### config.mk
export PLATFORM = asap7
export DESIGN_NAME = comb_inverse
export DESIGN_NICKNAME = d
export VERILOG_FILES = /design/src/rtl/comb_inverse.sv
export SDC_FILE = /design/constraint.sdc
export NUM_CORES = 1
export LEC_CHECK = 0
export ABC_AREA = 0
export BUFFER_PORTS_ARGS = -buffer_cell BUFx2_ASAP7_75t_R
export CORE_ASPECT_RATIO = 1.75
export CORE_MARGIN = 1.5
export CORE_UTILIZATION = 30
export CORNER = WC
export DETAILED_ROUTE_END_ITERATION = 8
export GPL_ROUTABILITY_DRIVEN = 0
export SYNTH_ARGS = -nofsm -noshare
export SYNTH_HDL_FRONTEND = slang
export SYNTH_SLANG_ARGS = --single-unit
### constraint.sdc
# times in ps, capacitances in fF
create_clock -name clock -period 800 [get_ports clock]
set_clock_uncertainty 20 [all_clocks]
set_input_delay 80 -clock clock [delete_from_list [all_inputs] [get_ports clock]]
set_output_delay 80 -clock clock [all_outputs]
set_load 1 [all_outputs]
### src/rtl/comb_inverse.sv
// Inverse comb stage: rebuilds I/Q samples from comb-filtered input using a D-deep
// history and leaky feedback. Define COMB_INVERSE_SAT_EN to clamp instead of wrap.
module comb_inverse #(
   parameter int BIT_WIDTH  = 16,
   parameter int DELAY_LOG2 = 3
) (
   input  logic                                      clock,
   input  logic                                      reset,
   input  logic                                      strobe_in,
   input  logic signed [BIT_WIDTH+DELAY_LOG2-1:0]    i_in,
   input  logic signed [BIT_WIDTH+DELAY_LOG2-1:0]    q_in,
   output logic                                      strobe_out,
   output logic signed [BIT_WIDTH-1:0]               i_out,
   output logic signed [BIT_WIDTH-1:0]               q_out,
   output logic                                      primed
);

   localparam int W  = BIT_WIDTH;
   localparam int L  = DELAY_LOG2;
   localparam int D  = 1 << L;
   localparam int IW = W + L;
   localparam int SW = W + L + 1;
   localparam logic [L:0] FILL_FULL = D[L:0];

   logic signed [IW-1:0] hist_i [D];
   logic signed [IW-1:0] hist_q [D];

   logic [L-1:0]         ptr_q, ptr_d;
   logic [L:0]           fill_q, fill_d;
   logic                 vld_q;
   logic signed [SW-1:0] sumi_q, sumi_d;
   logic signed [SW-1:0] sumq_q, sumq_d;
   logic                 stb_q;
   logic signed [W-1:0]  iout_q, qout_q;
   logic signed [W-1:0]  iconv, qconv;
   logic signed [IW-1:0] h_i, h_q;

   function automatic logic signed [SW-1:0] ext(input logic signed [IW-1:0] x);
      return {x[IW-1], x};
   endfunction

   // Until the history has wrapped once, ptr always points at an unwritten slot.
   assign primed = (fill_q == FILL_FULL);
   assign h_i    = primed ? hist_i[ptr_q] : '0;
   assign h_q    = primed ? hist_q[ptr_q] : '0;

   always_comb begin
      ptr_d  = ptr_q;
      fill_d = fill_q;
      sumi_d = ext(i_in) + ext(h_i) - ext(h_i >>> L);
      sumq_d = ext(q_in) + ext(h_q) - ext(h_q >>> L);
      if (strobe_in) begin
         ptr_d = ptr_q + L'(1);
         if (fill_q != FILL_FULL) begin
            fill_d = fill_q + (L+1)'(1);
         end
      end
   end

`ifdef COMB_INVERSE_SAT_EN
   function automatic logic signed [W-1:0] sat(input logic signed [SW-1:0] s);
      if ((&s[SW-1:W-1]) || !(|s[SW-1:W-1])) begin
         return s[W-1:0];
      end
      return s[SW-1] ? {1'b1, {(W-1){1'b0}}} : {1'b0, {(W-1){1'b1}}};
   endfunction

   assign iconv = sat(sumi_q);
   assign qconv = sat(sumq_q);
`else
   logic unused_sum_hi;
   assign unused_sum_hi = ^{sumi_q[SW-1:W], sumq_q[SW-1:W]};
   assign iconv = sumi_q[W-1:0];
   assign qconv = sumq_q[W-1:0];
`endif

   always_ff @(posedge clock) begin
      if (strobe_in) begin
         hist_i[ptr_q] <= i_in;
         hist_q[ptr_q] <= q_in;
      end
   end

   always_ff @(posedge clock or posedge reset) begin
      if (reset) begin
         ptr_q  <= '0;
         fill_q <= '0;
         vld_q  <= 1'b0;
         sumi_q <= '0;
         sumq_q <= '0;
         stb_q  <= 1'b0;
         iout_q <= '0;
         qout_q <= '0;
      end else begin
         ptr_q  <= ptr_d;
         fill_q <= fill_d;
         vld_q  <= strobe_in;
         stb_q  <= vld_q;
         if (strobe_in) begin
            sumi_q <= sumi_d;
            sumq_q <= sumq_d;
         end
         if (vld_q) begin
            iout_q <= iconv;
            qout_q <= qconv;
         end
      end
   end

   assign strobe_out = stb_q;
   assign i_out      = iout_q;
   assign q_out      = qout_q;

endmodule

### asap7_excerpts/config.mk
# Some lines of asap7/config.mk
# The design's config.mk overrides what is set with ?=.
export DONT_USE_CELLS          = *x1p*_ASAP7* *xp*_ASAP7*
export DONT_USE_CELLS          += SDF* ICG*
export PLACE_DENSITY ?= 0.60
export MIN_ROUTING_LAYER       ?= M2
export MIN_CLK_ROUTING_LAYER   ?= M4
export MAX_ROUTING_LAYER       ?= M7
### asap7_excerpts/tech.lef
# Some lines of asap7/lef/asap7_tech_1x_201209.lef
LAYER M1
  TYPE ROUTING ;
  DIRECTION VERTICAL ;
  PITCH 0.036 ;
  WIDTH 0.018 ;
END M1
LAYER M2
  TYPE ROUTING ;
  DIRECTION HORIZONTAL ;
  WIDTH 0.018 ;
  PITCH 0.045 0.036 ;
END M2
LAYER M3
  TYPE ROUTING ;
  DIRECTION VERTICAL ;
  PITCH 0.036 ;
  WIDTH 0.018 ;
END M3
LAYER M4
  TYPE ROUTING ;
  DIRECTION HORIZONTAL ;
  PITCH 0.048 ;
  WIDTH 0.024 ;
END M4
LAYER M5
  TYPE ROUTING ;
  DIRECTION VERTICAL ;
  PITCH 0.048 ;
  WIDTH 0.024 ;
END M5
LAYER M6
  TYPE ROUTING ;
  DIRECTION HORIZONTAL ;
  PITCH 0.064 ;
  WIDTH 0.032 ;
END M6
LAYER M7
  TYPE ROUTING ;
  DIRECTION VERTICAL ;
  PITCH 0.064 ;
  WIDTH 0.032 ;
  TYPE ROUTING ;
  DIRECTION VERTICAL ;
END M7
# Some lines of asap7/lef/asap7sc7p5t_28_R_1x_220121a.lef
SITE asap7sc7p5t
  CLASS CORE ;
  SIZE 0.054 BY 0.270 ;
END asap7sc7p5t
### asap7_excerpts/setRC.tcl
# Some lines of asap7/setRC.tcl
# Resistance in kohm and capacitance in fF, per um of wire. Final timing uses extracted values instead.
set_layer_rc -layer M2 -resistance 4.62311E-02 -capacitance 1.84542E-01
set_layer_rc -layer M3 -resistance 3.63251E-02 -capacitance 1.53955E-01
set_layer_rc -layer M4 -resistance 2.03083E-02 -capacitance 1.89434E-01
set_layer_rc -layer M5 -resistance 1.93005E-02 -capacitance 1.71593E-01
set_layer_rc -layer M6 -resistance 1.18619E-02 -capacitance 1.76146E-01
set_layer_rc -layer M7 -resistance 1.25311E-02 -capacitance 1.47030E-01
set_wire_rc -signal -resistance 3.23151E-02 -capacitance 1.73323E-01
set_wire_rc -clock -resistance 5.13971E-02 -capacitance 1.44549E-01
### asap7_excerpts/cells.lib
/* Parts of the Liberty data used for synthesis and timing (excerpt, values as in the source). It
   holds, for a selection of cell families, the type with the most total area after synthesis of the
   first run. Some cells of the worst setup path after layout of the first run are included. Some of
   that path's arcs have their delay table, with only the index points near the path's slews and
   loads. The other tables are samples, cut to their first index points. Units and nominal
   conditions, the same in each file, are given once. Other cells, attributes and tables are
   omitted. */
/* asap7/lib/NLDM/asap7sc7p5t_AO_RVT_SS_nldm_211120.lib.gz */
library (asap7sc7p5t_AO_RVT_SS_nldm_211120) {
  delay_model : table_lookup;
  capacitive_load_unit (1,ff);
  leakage_power_unit : "1pW";
  time_unit : "1ps";
  voltage_unit : "1V";
  nom_temperature : 100;
  nom_voltage : 0.63;
  operating_conditions (PVT_0P63V_100C) {
    process : 1;
    temperature : 100;
    voltage : 0.63;
  }
  lu_table_template (delay_template_7x7_x1) {
    variable_1 : input_net_transition;
    variable_2 : total_output_net_capacitance;
  }
  power_lut_template (power_template_7x7_x1) {
    variable_1 : input_transition_time;
    variable_2 : total_output_net_capacitance;
  }
  cell (AO21x1_ASAP7_75t_R) {
    area : 0.08748;
    leakage_power () {
      value : 1595.57;
    }
    pin (Y) {
      direction : output;
      function : "(A1 * A2) + (B)";
      timing () {
        related_pin : "A2";
        timing_sense : positive_unate;
        timing_type : combinational;
        cell_rise (delay_template_7x7_x1) {
          index_1 ("20, 40");
          index_2 ("1.44, 2.88");
          values ( \
            "34.4322, 44.0687", \
            "40.0565, 49.6817" \
          );
        }
      }
      internal_power () {
        related_pin : "B";
        when : "(!A1 * !A2)";
        rise_power (power_template_7x7_x1) {
          index_1 ("5, 10, 20");
          index_2 ("0.72, 1.44");
          values ( \
            "0.0825674, 0.085276", \
            "0.0801757, 0.0829891", \
            "0.0757783, 0.0782676" \
          );
        }
      }
    }
    pin (A1) {
      direction : input;
      capacitance : 0.514506;
    }
    pin (A2) {
      direction : input;
      capacitance : 0.528252;
    }
    pin (B) {
      direction : input;
      capacitance : 0.529141;
    }
  }
}
/* asap7/lib/NLDM/asap7sc7p5t_INVBUF_RVT_SS_nldm_220122.lib.gz */
library (asap7sc7p5t_INVBUF_RVT_SS_nldm_211120) {
  lu_table_template (delay_template_7x7_x1) {
    variable_1 : input_net_transition;
    variable_2 : total_output_net_capacitance;
  }
  cell (BUFx2_ASAP7_75t_R) {
    area : 0.0729;
    leakage_power () {
      value : 1885.9;
    }
    pin (Y) {
      direction : output;
      function : "A";
    }
    pin (A) {
      direction : input;
      capacitance : 0.5065;
    }
  }
  cell (BUFx6f_ASAP7_75t_R) {
    area : 0.1458;
    pin (Y) {
      direction : output;
      function : "A";
      timing () {
        related_pin : "A";
        timing_sense : positive_unate;
        timing_type : combinational;
        cell_fall (delay_template_7x7_x1) {
          index_1 ("40, 80, 160");
          index_2 ("5.76, 11.52, 23.04, 46.08");
          values ( \
            "39.0962, 44.7122, 54.6717, 73.7153", \
            "49.4843, 55.4354, 65.6246, 84.6795", \
            "63.2342, 69.599, 80.1976, 99.4632" \
          );
        }
      }
    }
    pin (A) {
      direction : input;
      capacitance : 1.11924;
    }
  }
}
/* asap7/lib/NLDM/asap7sc7p5t_OA_RVT_SS_nldm_211120.lib.gz */
library (asap7sc7p5t_OA_RVT_SS_nldm_211120) {
  lu_table_template (delay_template_7x7_x1) {
    variable_1 : input_net_transition;
    variable_2 : total_output_net_capacitance;
  }
  cell (OA21x2_ASAP7_75t_R) {
    area : 0.10206;
    pin (Y) {
      direction : output;
      function : "(A1 * B) + (A2 * B)";
      timing () {
        related_pin : "A2";
        timing_sense : positive_unate;
        timing_type : combinational;
        cell_fall (delay_template_7x7_x1) {
          index_1 ("10, 20");
          index_2 ("1.44, 2.88");
          values ( \
            "37.5115, 42.8057", \
            "40.2472, 45.5464" \
          );
        }
      }
    }
    pin (A1) {
      direction : input;
      capacitance : 0.513005;
    }
    pin (A2) {
      direction : input;
      capacitance : 0.542924;
    }
    pin (B) {
      direction : input;
      capacitance : 0.531608;
    }
  }
}
/* asap7/lib/NLDM/asap7sc7p5t_SEQ_RVT_SS_nldm_220123.lib */
library (asap7sc7p5t_SEQ_RVT_SS_nldm_220123) {
  lu_table_template (delay_template_7x7) {
    variable_1 : input_net_transition;
    variable_2 : total_output_net_capacitance;
  }
  power_lut_template (passive_power_template_7x1) {
    variable_1 : input_transition_time;
  }
  cell (DFFASRHQNx1_ASAP7_75t_R) {
    area : 0.37908;
    pin (QN) {
      direction : output;
      function : "IQN";
      timing () {
        related_pin : "CLK";
        timing_sense : non_unate;
        timing_type : rising_edge;
        cell_fall (delay_template_7x7) {
          index_1 ("20, 40");
          index_2 ("1.44, 2.88, 5.76");
          values ( \
            "95.2297, 109.433, 129.978", \
            "102.134, 116.347, 136.878" \
          );
        }
      }
    }
    pin (CLK) {
      direction : input;
      capacitance : 0.433982;
    }
    pin (D) {
      direction : input;
      capacitance : 0.527811;
    }
    pin (RESETN) {
      direction : input;
      capacitance : 0.704025;
    }
    pin (SETN) {
      direction : input;
      capacitance : 1.02641;
    }
    ff (IQN,IQNN) {
      clear : "!SETN";
      clocked_on : "CLK";
      next_state : "!D";
      preset : "!RESETN";
    }
  }
  cell (DFFHQNx1_ASAP7_75t_R) {
    area : 0.2916;
    leakage_power () {
      value : 3148.24;
    }
    pin (QN) {
      direction : output;
      function : "IQN";
    }
    pin (CLK) {
      direction : input;
      capacitance : 0.446638;
      internal_power () {
        when : "(!D * !QN)";
        fall_power (passive_power_template_7x1) {
          index_1 ("5, 10");
          values ( \
            "0.451302, 0.449199" \
          );
        }
      }
    }
    pin (D) {
      direction : input;
      capacitance : 0.524726;
    }
    ff (IQN,IQNN) {
      clocked_on : "CLK";
      next_state : "!D";
    }
  }
}
/* asap7/lib/NLDM/asap7sc7p5t_SIMPLE_RVT_SS_nldm_211120.lib.gz */
library (asap7sc7p5t_SIMPLE_RVT_SS_nldm_211120) {
  lu_table_template (delay_template_7x7_x1) {
    variable_1 : input_net_transition;
    variable_2 : total_output_net_capacitance;
  }
  cell (AND2x2_ASAP7_75t_R) {
    area : 0.08748;
    leakage_power () {
      value : 2258.46;
    }
    pin (Y) {
      direction : output;
      function : "(A * B)";
    }
    pin (A) {
      direction : input;
      capacitance : 0.447496;
    }
    pin (B) {
      direction : input;
      capacitance : 0.490388;
    }
  }
  cell (AND4x1_ASAP7_75t_R) {
    area : 0.10206;
    pin (Y) {
      direction : output;
      function : "(A * B * C * D)";
      timing () {
        related_pin : "A";
        timing_sense : positive_unate;
        timing_type : combinational;
        cell_rise (delay_template_7x7_x1) {
          index_1 ("10, 20, 40, 80");
          index_2 ("0.72, 1.44");
          values ( \
            "40.2212, 46.7125", \
            "42.5681, 49.0651", \
            "48.3751, 54.798", \
            "58.105, 64.7437" \
          );
        }
      }
    }
    pin (A) {
      direction : input;
      capacitance : 0.553061;
    }
    pin (B) {
      direction : input;
      capacitance : 0.510941;
    }
    pin (C) {
      direction : input;
      capacitance : 0.507309;
    }
    pin (D) {
      direction : input;
      capacitance : 0.526481;
    }
  }
  cell (NOR2x1_ASAP7_75t_R) {
    area : 0.08748;
    leakage_power () {
      value : 1352.53;
    }
    pin (Y) {
      direction : output;
      function : "(!A * !B)";
    }
    pin (A) {
      direction : input;
      capacitance : 0.940205;
    }
    pin (B) {
      direction : input;
      capacitance : 0.955654;
    }
  }
}
Cells and area after synthesis of the first run, for the excerpt's cell types:

Cells by type
* DFFHQNx1: number 304, area of all instances 88.646 um^2
* AO21x1: number 459, area of all instances 40.153 um^2
* NOR2x1: number 344, area of all instances 30.093 um^2
* DFFASRHQNx1: number 73, area of all instances 27.673 um^2
* AND2x2: number 162, area of all instances 14.172 um^2
* BUFx2: number 167, area of all instances 12.174 um^2
* OA21x2: number 73, area of all instances 7.450 um^2
* AND4x1: number 9, area of all instances 0.919 um^2
* BUFx6f: number 4, area of all instances 0.583 um^2
* types not in the excerpt (37): number 742, area of all instances 84.491 um^2
* total: number 2337, area of all instances 306.355 um^2

Worst setup path after layout of the first run, arc by arc:

Extracted parasitics: loads include the wires, and delays are computed at the effective capacitance, not at the whole load.

* path type: reg-to-reg
* launch clock arrival: 126.7 ps

Arc by arc
* DFFASRHQNx1: timing arc CLK -> QN, transitions rise -> fall, input wire delay 0.0 ps, input transition 26.5 ps, load capacitance 1.83 fF, arc delay 101.3 ps, arrival at the output 228.0 ps
* BUFx6f: timing arc A -> Y, transitions fall -> fall, input wire delay 0.1 ps, input transition 49.6 ps, load capacitance 15.66 fF, arc delay 49.1 ps, arrival at the output 277.2 ps
* BUFx12f: timing arc A -> Y, transitions fall -> fall, input wire delay 4.0 ps, input transition 38.9 ps, load capacitance 21.21 fF, arc delay 37.9 ps, arrival at the output 319.0 ps
* AND2x4: timing arc A -> Y, transitions fall -> fall, input wire delay 14.6 ps, input transition 54.7 ps, load capacitance 0.59 fF, arc delay 41.7 ps, arrival at the output 375.4 ps
* AO21x1: timing arc B -> Y, transitions fall -> fall, input wire delay 0.0 ps, input transition 10.8 ps, load capacitance 1.91 fF, arc delay 39.8 ps, arrival at the output 415.3 ps
* AO221x1: timing arc A2 -> Y, transitions fall -> fall, input wire delay 0.3 ps, input transition 27.7 ps, load capacitance 3.37 fF, arc delay 66.6 ps, arrival at the output 482.2 ps
* OR5x1: timing arc C -> Y, transitions fall -> fall, input wire delay 0.4 ps, input transition 47.2 ps, load capacitance 0.98 fF, arc delay 77.2 ps, arrival at the output 559.8 ps
* OA221x2: timing arc C -> Y, transitions fall -> fall, input wire delay 0.1 ps, input transition 28.8 ps, load capacitance 3.09 fF, arc delay 51.7 ps, arrival at the output 611.6 ps
* XOR2x2: timing arc A -> Y, transitions fall -> rise, input wire delay 0.9 ps, input transition 30.6 ps, load capacitance 2.59 fF, arc delay 60.4 ps, arrival at the output 672.9 ps
* AND4x1: timing arc A -> Y, transitions rise -> rise, input wire delay 0.2 ps, input transition 28.0 ps, load capacitance 0.85 fF, arc delay 46.0 ps, arrival at the output 719.2 ps
* AO211x2: timing arc A2 -> Y, transitions rise -> rise, input wire delay 0.1 ps, input transition 24.5 ps, load capacitance 2.76 fF, arc delay 48.6 ps, arrival at the output 767.8 ps
* AO21x1: timing arc A2 -> Y, transitions rise -> rise, input wire delay 0.4 ps, input transition 30.0 ps, load capacitance 2.43 fF, arc delay 43.8 ps, arrival at the output 812.1 ps
* XNOR2x2: timing arc A -> Y, transitions rise -> fall, input wire delay 0.1 ps, input transition 41.7 ps, load capacitance 0.62 fF, arc delay 59.3 ps, arrival at the output 871.5 ps
* OA21x2: timing arc A2 -> Y, transitions fall -> fall, input wire delay 0.0 ps, input transition 14.6 ps, load capacitance 0.56 fF, arc delay 35.5 ps, arrival at the output 907.1 ps

* arrival time: 907.1 ps
* data required time: 892.5 ps
* setup slack: -14.7 ps

==> results of run 1 <==
[repair_timing]
action | 4_1_cts | 5_1_grt
resized for setup | 25 | 20
hold buffers | 43 | 1
pin swaps | 10 | 11
endpoints found under the setup margin | 16 | 22
cloned | 0 | 1
setup buffers | 13 | 5
endpoints found under the hold margin | 344 | 1
[cell usage in the layout (no fill, tap or decap), drive strengths merged, types with 2 or more instances in the layout]
master | netlist | layout
AOI22 | 20 | 20
INV | 125 | 129
OAI22 | 10 | 10
DFFASRHQN | 73 | 73
NOR3 | 3 | 3
XOR2 | 18 | 18
AND4 | 9 | 9
FA | 5 | 5
NAND3 | 2 | 2
OA31 | 3 | 3
AO211 | 8 | 8
OA221 | 14 | 14
AO32 | 9 | 9
OAI21 | 14 | 14
AO22 | 29 | 29
AOI21 | 9 | 9
AO221 | 56 | 56
AO21 | 459 | 459
OR3 | 38 | 38
AOI211 | 4 | 4
AND5 | 4 | 4
AOI221 | 24 | 24
OR2 | 28 | 28
OA21 | 73 | 73
OR5 | 14 | 14
TIEHI | 1 | 73
OR4 | 11 | 11
OA211 | 46 | 46
AO31 | 4 | 4
NAND2 | 109 | 109
DFFHQN | 304 | 304
BUF | 183 | 399
MAJ | 41 | 41
AND2 | 162 | 162
XNOR2 | 52 | 52
NOR2 | 344 | 344
AND3 | 22 | 22
OA22 | 5 | 5
[worst paths after layout]
kind,startpoint,endpoint,cells after the start
worst min register to register,sumi_q[0]$_DFFE_PP0P_,sumi_q[0]$_DFFE_PP0P_,1
worst max-delay path,ptr_q[0]$_DFFE_PP0P_,sumq_q[12]$_DFFE_PP0P_,13
max in group asynchronous,reset,sumq_q[11]$_DFFE_PP0P_,5
min in group asynchronous,reset,sumi_q[12]$_DFFE_PP0P_,4
worst min-delay path,i_in[15],hist_i[2][15]$_DFFE_PP_,3
worst max register to register,ptr_q[0]$_DFFE_PP0P_,sumq_q[12]$_DFFE_PP0P_,13
[worst max-delay path, stage by stage, from the launching register on]
cell         delay, ps
DFFASRHQNx1        101
BUFx6f              49
BUFx12f             38
AND2x4              42
AO21x1              40
AO221x1             67
OR5x1               77
OA221x2             52
XOR2x2              60
AND4x1              46
AO211x2             49
AO21x1              44
XNOR2x2             59
OA21x2              36
[sequential cells by signal (all words and copies together), names as in the netlist]
name / flops
hist_i: 152
hist_q: 152
i_out: 16
q_out: 16
sumi_q: 16
sumq_q: 16
fill_q: 4
ptr_q: 3
strobe_out: 1
vld_q: 1
[metrics by stage]
step           hold WS (ps)  cell area [µm²]  power, mW  setup TNS, ps   util
6_report               7.16              345       2.85          -93.6  0.339
2_1_floorplan          41.1              311       2.26           -438      -
5_1_grt                1.18              345       2.96           -472  0.339
3_3_place_gp           64.4              330       2.52          -66.7  0.325
4_1_cts               -6.23              344       2.85          -38.8  0.338
3_5_place_dp           64.3              330       2.53          -95.8  0.325
[per-layer routing]
layer / up-vias / share of wire
M3: 632 / 0.53
M1: 8518 / -
M2: 11700 / 0.40
M7: - / 0
M6: 0 / 0
M5: 0 / 0.019
M4: 70 / 0.055
[power by group through the flow]
stage | registers (mW) | clock network [mW] | logic [mW]
finish | 0.987 | 0.300 | 1.56
global route | 1.00 | 0.317 | 1.64
CTS | 0.988 | 0.305 | 1.56
detailed placement | 1.00 | 0 | 1.53
global placement | 1.00 | 0 | 1.52
floorplan | 0.989 | 0 | 1.28
[layout make-up]
type                            count  area [µm²]
Fill cell                        4763         672
Multi-Input combinational cell   1651         171
Sequential cell                   377         116
Timing Repair Buffer              372        31.4
Tap cell                          312        9.10
Clock buffer                       27        7.22
Inverter                          125        5.74
Tie cell                           73        3.19
Clock inverter                      5       0.729
[cells by family after synthesis]
logic type	count (synthesis)	share of synthesized area
AO/OA/AOI/OAI	789	0.282
buffers and inverters	308	0.0632
adder cells (fa/ha/maj)	46	0.0209
flip-flops	377	0.380
other	1	0.000143
XOR/XNOR	70	0.0368
AND/OR/NAND/NOR	746	0.217
==> results.sh, run 1 <==
export IMPL_routed_wl_um=6570
export IMPL_drc=0
export IMPL_m2_usage=0.140
export IMPL_violations="negative setup slack"
export IMPL_switching_share=0.349
export IMPL_r2r_slack_ps=-15
export IMPL_yosysWarnings=1
export IMPL_clk_pin_slew_ps=28
export IMPL_grt_overflow_total=0
export IMPL_die_area_um2=1230
export IMPL_synthCells=2337
export IMPL_synth_top_area_cell="DFFHQNx1"
export IMPL_cts_tree="done"
export IMPL_wl_m3_um=3480
export IMPL_placedCellCount=2847
export IMPL_avgRoutedWirePerCell_um=2.23
export IMPL_clockBufferDepth=3
export IMPL_place_hpwl_um=4770
export IMPL_setup_slack_ps=-14.7
export IMPL_use_m4=0.00797
export IMPL_synth_top_cells_by_count="AO21x1 (459), NOR2x1 (344), DFFHQNx1 (304)"
export IMPL_wl_m4_um=360
export IMPL_io_buffers=74
export IMPL_drive_gt1_frac=0.333
export IMPL_drv_slew=0
export IMPL_initial_utilization=0.301
export IMPL_ys_seq_area_frac=0.380
export IMPL_period_needed_ps=815
export IMPL_grt_pass1_vias=19100
export IMPL_final_cells=2942
export IMPL_globalRoutem3Util=0.142
export IMPL_async_flop_share=0.194
export IMPL_intPower_mw=1.85
export IMPL_final_antenna_net_count=0
export IMPL_rsz0062_at_grt="yes"
export IMPL_end_kind="flop"
export IMPL_hold_violations=0
export IMPL_cp_start_kind="flop"
export IMPL_area_growth_pct=12.5
export IMPL_relSlewSlack=0.187
export IMPL_yosys_cell_types_count=46
export IMPL_synth_area_um2=306
export IMPL_antennaDiodeCount=0
export IMPL_status="complete, but fails checks"
export IMPL_core_rowCount=156
export IMPL_grt_max_degree=75
export IMPL_synth_ff_type="DFFHQNx1"
export IMPL_cts_sink_count=377
export IMPL_p_sw_uw=995
export IMPL_synth_area_top_cells="DFFHQNx1 (29%), AO21x1 (13%), NOR2x1 (9.8%), DFFASRHQNx1 (9.0%), AND2x2 (4.6%)"
export IMPL_ios=75
export IMPL_p_comb_frac=0.548
export IMPL_viasPerCell=7.12
export IMPL_pre_cts_ws_ps=-16.6
export IMPL_syn_avg_cell_area_um2=0.131
export IMPL_path_max_fanout=32
export IMPL_hold_class="input pin to flop"
export IMPL_critPathKind="flop to flop"
export IMPL_p_clk_frac=0.105
export IMPL_critPathRequiredTime_ps=892
export IMPL_seq_power_share=0.346
export IMPL_core_area_um2=1020
export IMPL_first_pass_iters=4
export IMPL_globalRouteTotalUtil=0.0627
export IMPL_vdd_drop_max_mv=2.20
export IMPL_clk_latency_ps=130
export IMPL_ys_ff_latch=377
export IMPL_die_height_um=45.3
export IMPL_p_leak_nw=3630
export IMPL_nNetsFinal=2665
export IMPL_clockRootBuffer="BUFx8"
export IMPL_routed_via_count=20900
export IMPL_numCtsBuffers=19
export IMPL_power_density_nw_per_um2=8260
export IMPL_drt_initial_drc_count=462
export IMPL_grt_pass1_wl_um=10100
export IMPL_wl_m2_um=2610
export IMPL_tightest_slew_ps=260
export IMPL_dieWidth_um=27.2
export IMPL_h_tree_depth=1
export IMPL_min_period_over_period=1.02
export IMPL_finalSetupViolations=12
export IMPL_max_cap_viol_count=0
export IMPL_arrival_ps=907
export IMPL_fmax_mhz=1230
export IMPL_yosysMostFrequentCell="AO21x1"
export IMPL_netlist_area_leader_share=0.289
export IMPL_busiest_layer="M3"
(Power assumes the default switching activity.)
==> inputs of run 2 (changes only) <==
--- a/config.mk
+++ b/config.mk
@@ -7,12 +7,15 @@
 export LEC_CHECK = 0
 export ABC_AREA = 0
 export BUFFER_PORTS_ARGS = -buffer_cell BUFx2_ASAP7_75t_R
+export CELL_PAD_IN_SITES_DETAIL_PLACEMENT = 1
+export CELL_PAD_IN_SITES_GLOBAL_PLACEMENT = 1
 export CORE_ASPECT_RATIO = 1.75
 export CORE_MARGIN = 1.5
 export CORE_UTILIZATION = 30
 export CORNER = WC
 export DETAILED_ROUTE_END_ITERATION = 8
 export GPL_ROUTABILITY_DRIVEN = 0
+export PLACE_DENSITY_LB_ADDON = 0.1
 export SYNTH_ARGS = -nofsm -noshare
 export SYNTH_HDL_FRONTEND = slang
 export SYNTH_SLANG_ARGS = --single-unit
==> run 2 against run 1 <==
Effect of this change: the run still ends with negative setup slack unresolved; cell count rose by 3.1%; worst hold slack better by 1.4 ps; count of clock-buffer cells in the layout grew 9; die area stayed put; sequential share of layout area shrank 0.97 points; combinational power grew 4%; critical endpoint unchanged.
==> results.sh, run 2 (synthesis results as in run 1) <==
export IMPL_status="complete, but fails checks"
export IMPL_violations="negative setup slack"
export IMPL_nNetsFinal=2752
export IMPL_drive_gt1_frac=0.357
export IMPL_numCtsBuffers=22
export IMPL_die_height_um=45.3
export IMPL_critPathRequiredTime_ps=885
export IMPL_crit_family="compound AO/OA/AOI/OAI gates"
export IMPL_crit_slowest_cell="DFFASRHQNx1"
export IMPL_p_sw_mw=1.04
export IMPL_final_antenna_net_count=0
export IMPL_p_leak_nw=3840
export IMPL_pre_cts_ws_ps=-51.2
export IMPL_place_hpwl_um=5540
export IMPL_rr_worst_depth=16
export IMPL_r2r_slack_ps=-25
export IMPL_crit_chain="BUFx6f, BUFx12f, BUFx12f, AND2x4, AO21x1, AO221x1, OA211x2, AO221x1, FAx1, INVx1, MAJx2, MAJx2, AO211x2, AO21x1, XNOR2x2, OA21x2"
export IMPL_cpPeakStageDelay_ps=101
export IMPL_routed_via_count=21700
export IMPL_grt_max_degree=49
export IMPL_fmax_mhz=1210
export IMPL_first_pass_iters=4
export IMPL_crit_reg2reg_capture="sumq_q[12]$_DFFE_PP0P_"
export IMPL_wl_m3_um=4200
export IMPL_power_density_nw_per_um2=8410
export IMPL_startpoint="ptr_q[0]$_DFFE_PP0P_"
export IMPL_globalRouteTotalUtil=0.0757
export IMPL_drv_slew=0
export IMPL_clk_pin_slew_ps=26
export IMPL_clockBufferDepth=3
export IMPL_hold_end="sumq_q[0]$_DFFE_PP0P_"
export IMPL_wl_m4_um=328
export IMPL_min_period_over_period=1.03
export IMPL_drc=0
export IMPL_antennaDiodeCount=0
export IMPL_viasPerCell=7.15
export IMPL_die_area_um2=1230
export IMPL_wl_m2_um=3260
export IMPL_end_kind="flop"
export IMPL_initial_utilization=0.301
export IMPL_hold_class="input pin to flop"
export IMPL_grt_pass1_wl_um=11900
export IMPL_hold_depth=3
export IMPL_hold_violations=0
export IMPL_cts_sink_count=377
export IMPL_finalSetupViolations=14
export IMPL_routed_wl_um=7890
export IMPL_period_needed_ps=825
export IMPL_critPathKind="flop to flop"
export IMPL_p_clk_frac=0.122
export IMPL_setup_slack_ps=-24.5
export IMPL_max_cap_viol_count=0
export IMPL_io_buffers=74
export IMPL_whs_ps=8.61
export IMPL_vdd_drop_max_mv=2.02
export IMPL_h_tree_depth=1
export IMPL_arrival_ps=910
export IMPL_clk_latency_ps=139
export IMPL_cts_tree="done"
export IMPL_area_growth_pct=15.9
export IMPL_biggestRegsByFlops="hist_i: 152 flops, hist_q: 152 flops"
export IMPL_avgRoutedWirePerCell_um=2.60
export IMPL_relSlewSlack=0.200
export IMPL_layout_common_cells="AO21x1 (458), BUFx2 (345), NOR2x1 (344)"
export IMPL_r2r_start="ptr_q[0]$_DFFE_PP0P_"
export IMPL_grt_overflow_total=0
export IMPL_clockRootBuffer="BUFx8"
export IMPL_layout_commonest_cell="AO21x1"
export IMPL_ios=75
export IMPL_tightest_slew_ps=256
export IMPL_worstHoldStart="strobe_in"
export IMPL_path_max_fanout=8
export IMPL_p_comb_frac=0.546
export IMPL_core_rowCount=156
export IMPL_seq_power_share=0.332
export IMPL_path_buf_inv=4
export IMPL_intPower_mw=1.94
export IMPL_switching_share=0.349
export IMPL_dieWidth_um=27.2
export IMPL_grt_pass1_vias=21000
export IMPL_cp_start_kind="flop"
export IMPL_drt_initial_drc_count=400
export IMPL_core_area_um2=1020
export IMPL_top_layer="M5"
export IMPL_rsz0062_at_grt="yes"
==> run 2: cell count changes in the layout (fill, tap and decap cells not counted), moves of 6 or more <==
| cell | before | now |
|---|---|---|
| BUFx6f | 28 | 34 |
| BUFx3 | 49 | 58 |
| BUFx4f | 2 | 10 |
| BUFx2 | 285 | 345 |
==> run 2: repair_timing <==
item	CTS	global route
endpoints found under the hold margin	335	7
hold buffers	66	3
endpoints found under the setup margin	20	23
pin swaps	26	23
cloned	4	1
resized for setup	48	22
setup buffers	27	14
==> run 2: power groups by stage <==
stage	Clock (mW)	Combinational, mW	Sequential, mW
after detailed placement	0	1.57	1.01
after CTS	0.374	1.63	0.993
after global routing	0.387	1.72	1.00
after floorplan	0	1.28	0.989
after global placement	0	1.56	1.00
final	0.365	1.63	0.990
==> run 2: how the worst max path moves through the flow <==
stage                             end  depth (start not counted)
6_report       sumq_q[12]$_DFFE_PP0P_                         16
5_1_grt        sumi_q[15]$_DFFE_PP0P_                         13
4_1_cts        sumi_q[15]$_DFFE_PP0P_                         15
3_5_place_dp   sumi_q[15]$_DFFE_PP0P_                         15
3_3_place_gp   sumi_q[15]$_DFFE_PP0P_                         14
2_1_floorplan  sumi_q[15]$_DFFE_PP0P_                         18
==> run 2: area by class of cell <==
cell class	instances	area [µm²]
Clock inverter	4	0.598
Inverter	125	5.77
Clock buffer	36	9.78
Sequential cell	377	116
Timing Repair Buffer	456	39.1
Tie cell	73	3.19
Tap cell	312	9.10
Fill cell	5701	662
Multi-Input combinational cell	1651	171
==> run 2: worst register-to-register path, delay by kind of cell (launching register included) <==
family | cells | stage delay (ps)
compound gates | 7 | 325
fa+ha+maj | 3 | 138
buf+inv | 4 | 134
flops | 1 | 101
xor+xnor | 1 | 47
simple gates | 1 | 28
==> run 2: through the flow <==
step           area (µm²)  power (mW)   util  std cells  setup TNS [ps]
6_report              355        2.99  0.349       3034            -170
3_5_place_dp          333        2.58  0.328       2880            -298
2_1_floorplan         311        2.26      -       2409            -438
3_3_place_gp          333        2.56  0.328       2880            -240
5_1_grt               355        3.11  0.349       3034            -657
4_1_cts               353        3.00  0.347       3017            -121
==> run 2: metal layers <==
metal  vias up  GRT usage
M3         529      0.173
M7           -          0
M4          64     0.0102
M1        8698          -
M2       12400      0.169
M5           0    0.00962
M6           0          0
==> inputs of run 3 (changes only) <==
--- a/config.mk
+++ b/config.mk
@@ -9,7 +9,7 @@
 export BUFFER_PORTS_ARGS = -buffer_cell BUFx2_ASAP7_75t_R
 export CELL_PAD_IN_SITES_DETAIL_PLACEMENT = 1
 export CELL_PAD_IN_SITES_GLOBAL_PLACEMENT = 1
-export CORE_ASPECT_RATIO = 1.75
+export CORE_ASPECT_RATIO = 0.5
 export CORE_MARGIN = 1.5
 export CORE_UTILIZATION = 30
 export CORNER = WC
==> run 3 against run 2 <==
Effect of this change: the flow still finishes with violations (negative setup slack); fmax is 1.4% lower; flip-flop and latch count stayed put; register-to-register slack worse by 11 ps; largest power group unchanged.
==> results.sh, run 3 (synthesis results as in run 1) <==
export IMPL_status="complete, but fails checks"
export IMPL_violations="negative setup slack"
export IMPL_antennaDiodeCount=0
export IMPL_layout_common_cells="AO21x1 (458), NOR2x1 (343), BUFx2 (312)"
export IMPL_placedCellCount=2776
export IMPL_dieWidth_um=48.2
export IMPL_core_area_um2=1010
export IMPL_crit_reg2reg_capture="sumi_q[15]$_DFFE_PP0P_"
export IMPL_relSlewSlack=0.129
export IMPL_grt_pass1_wl_um=12000
export IMPL_crit_family="simple AND/OR/NAND/NOR gates"
export IMPL_r2r_slack_ps=-36
export IMPL_routed_wl_um=8330
export IMPL_critPathRequiredTime_ps=880
export IMPL_pre_cts_ws_ps=-56.8
export IMPL_rsz0062_at_grt="yes"
export IMPL_h_tree_depth=1
export IMPL_ios=75
export IMPL_arrival_ps=916
export IMPL_clk_latency_ps=118
export IMPL_drv_slew=0
export IMPL_viasPerCell=7.57
export IMPL_drive_gt1_frac=0.357
export IMPL_hold_violations=0
export IMPL_end_kind="flop"
export IMPL_first_pass_iters=4
export IMPL_clockRootBuffer="BUFx16f"
export IMPL_critPathKind="flop to flop"
export IMPL_r2r_start="ptr_q[0]$_DFFE_PP0P_"
export IMPL_area_growth_pct=15.6
export IMPL_numCtsBuffers=22
export IMPL_path_buf_inv=4
export IMPL_drc=0
export IMPL_max_cap_viol_count=0
export IMPL_nNetsFinal=2726
export IMPL_fmax_mhz=1200
export IMPL_drt_initial_drc_count=537
export IMPL_clk_pin_slew_ps=25
export IMPL_avgRoutedWirePerCell_um=2.87
export IMPL_die_area_um2=1230
export IMPL_cts_sink_count=377
export IMPL_layout_commonest_cell="AO21x1"
export IMPL_setup_tns_ps=-358
export IMPL_cp_start_kind="flop"
export IMPL_core_rowCount=83
export IMPL_min_period_over_period=1.04
export IMPL_finalSetupViolations=20
export IMPL_vdd_drop_max_mv=3.21
export IMPL_biggestRegsByFlops="hist_i: 152 flops, hist_q: 152 flops"
export IMPL_worst_path_most_repeated_cell="OR3x1"
export IMPL_initial_utilization=0.303
export IMPL_final_antenna_net_count=0
export IMPL_globalRouteTotalUtil=0.0777
export IMPL_wl_m4_um=461
export IMPL_period_needed_ps=836
export IMPL_whs_ps=8.98
export IMPL_stdcell_area_um2=354
export IMPL_crit_slowest_cell="DFFASRHQNx1"
export IMPL_die_height_um=25.6
export IMPL_routed_via_count=22000
export IMPL_dpl_cell_area_um2=330
export IMPL_grt_pass1_vias=19700
export IMPL_io_buffers=74
export IMPL_grt_max_degree=53
export IMPL_clockBufferDepth=3
export IMPL_tightest_slew_ps=279
export IMPL_setup_slack_ps=-36.0
export IMPL_rr_worst_depth=15
export IMPL_crit_chain="BUFx6f, BUFx12f, BUFx12f, BUFx2, AND2x2, AO21x1, AO221x2, OR4x1, OA221x2, XNOR2x2, NAND2x1, OR3x1, OR3x1, OR3x1, OA211x2"
export IMPL_final_cells=2904
export IMPL_cpPeakStageDelay_ps=105
export IMPL_cts_tree="done"
export IMPL_grt_overflow_total=0
export IMPL_hold_class="input pin to async pin"
export IMPL_p_leak_nw=3900
export IMPL_place_hpwl_um=5830
export IMPL_wl_m2_um=4380
export IMPL_power_density_nw_per_um2=8760
export IMPL_wl_m3_um=3360
export IMPL_path_max_fanout=33
[run 3: cell types whose count changed in the layout (fill, tap and decap cells not counted), sizes merged]
cell / delta
BUF: -30
INV: +4
[run 3: through the flow]
step | power (mW) | util
after floorplan | 2.26 | -
after global placement | 2.58 | 0.326
after detailed placement | 2.59 | 0.326
after CTS | 3.06 | 0.344
after global routing | 3.23 | 0.350
final | 3.10 | 0.350
[run 3: per-layer routing]
metal / part of all wire / track usage
M3: 0.40 / 0.133
M6: 0 / 0
M4: 0.055 / 0.0170
M7: 0 / 0
M2: 0.53 / 0.222
M5: 0.016 / 0.00862
[run 3: repair_timing]
| action | in CTS | in global routing |
|---|---|---|
| gates cloned | 1 | 7 |
| endpoints found under the hold margin | 215 | 0 |
| hold buffers | 30 | 0 |
| setup buffers | 13 | 38 |
| endpoints found under the setup margin | 24 | 24 |
| gates resized for setup | 50 | 72 |
| pin swaps | 18 | 50 |
[run 3: report_power, final]
part	switching (mW)	internal, mW	total [mW]
clock	0.168	0.262	0.430
sequential	0.147	0.842	0.991
combinational	0.759	0.921	1.68
[run 3: worst max-delay path by stage]
stage                             endpoint  slack (ps)  depth (start not counted)                 start
floorplan           sumi_q[15]$_DFFE_PP0P_         -57                         18  ptr_q[0]$_DFFE_PP0P_
global placement    sumq_q[11]$_DFFE_PP0P_         -49                         14  ptr_q[0]$_DFFE_PP0P_
detailed placement  sumq_q[11]$_DFFE_PP0P_         -57                         14  ptr_q[0]$_DFFE_PP0P_
CTS                 sumi_q[12]$_DFFE_PP0P_         -28                         17  ptr_q[0]$_DFFE_PP0P_
global route        sumq_q[12]$_DFFE_PP0P_         -49                         17  ptr_q[0]$_DFFE_PP0P_
finish              sumi_q[15]$_DFFE_PP0P_         -36                         15  ptr_q[0]$_DFFE_PP0P_
[run 3: tightest hold or removal path, stage by stage]
cell and delay (ps):
BUFx2 23, BUFx2 29, INVx3 61
[run 3: final cells by class]
class | count | area, µm²
Clock buffer | 33 | 11.7
Clock inverter | 7 | 0.933
Fill cell | 5717 | 658
Inverter | 125 | 5.83
Multi-Input combinational cell | 1651 | 172
Sequential cell | 377 | 116
Tap cell | 208 | 6.07
Tie cell | 73 | 3.19
Timing Repair Buffer | 429 | 38.0
Timing Repair inverter | 1 | 0.117
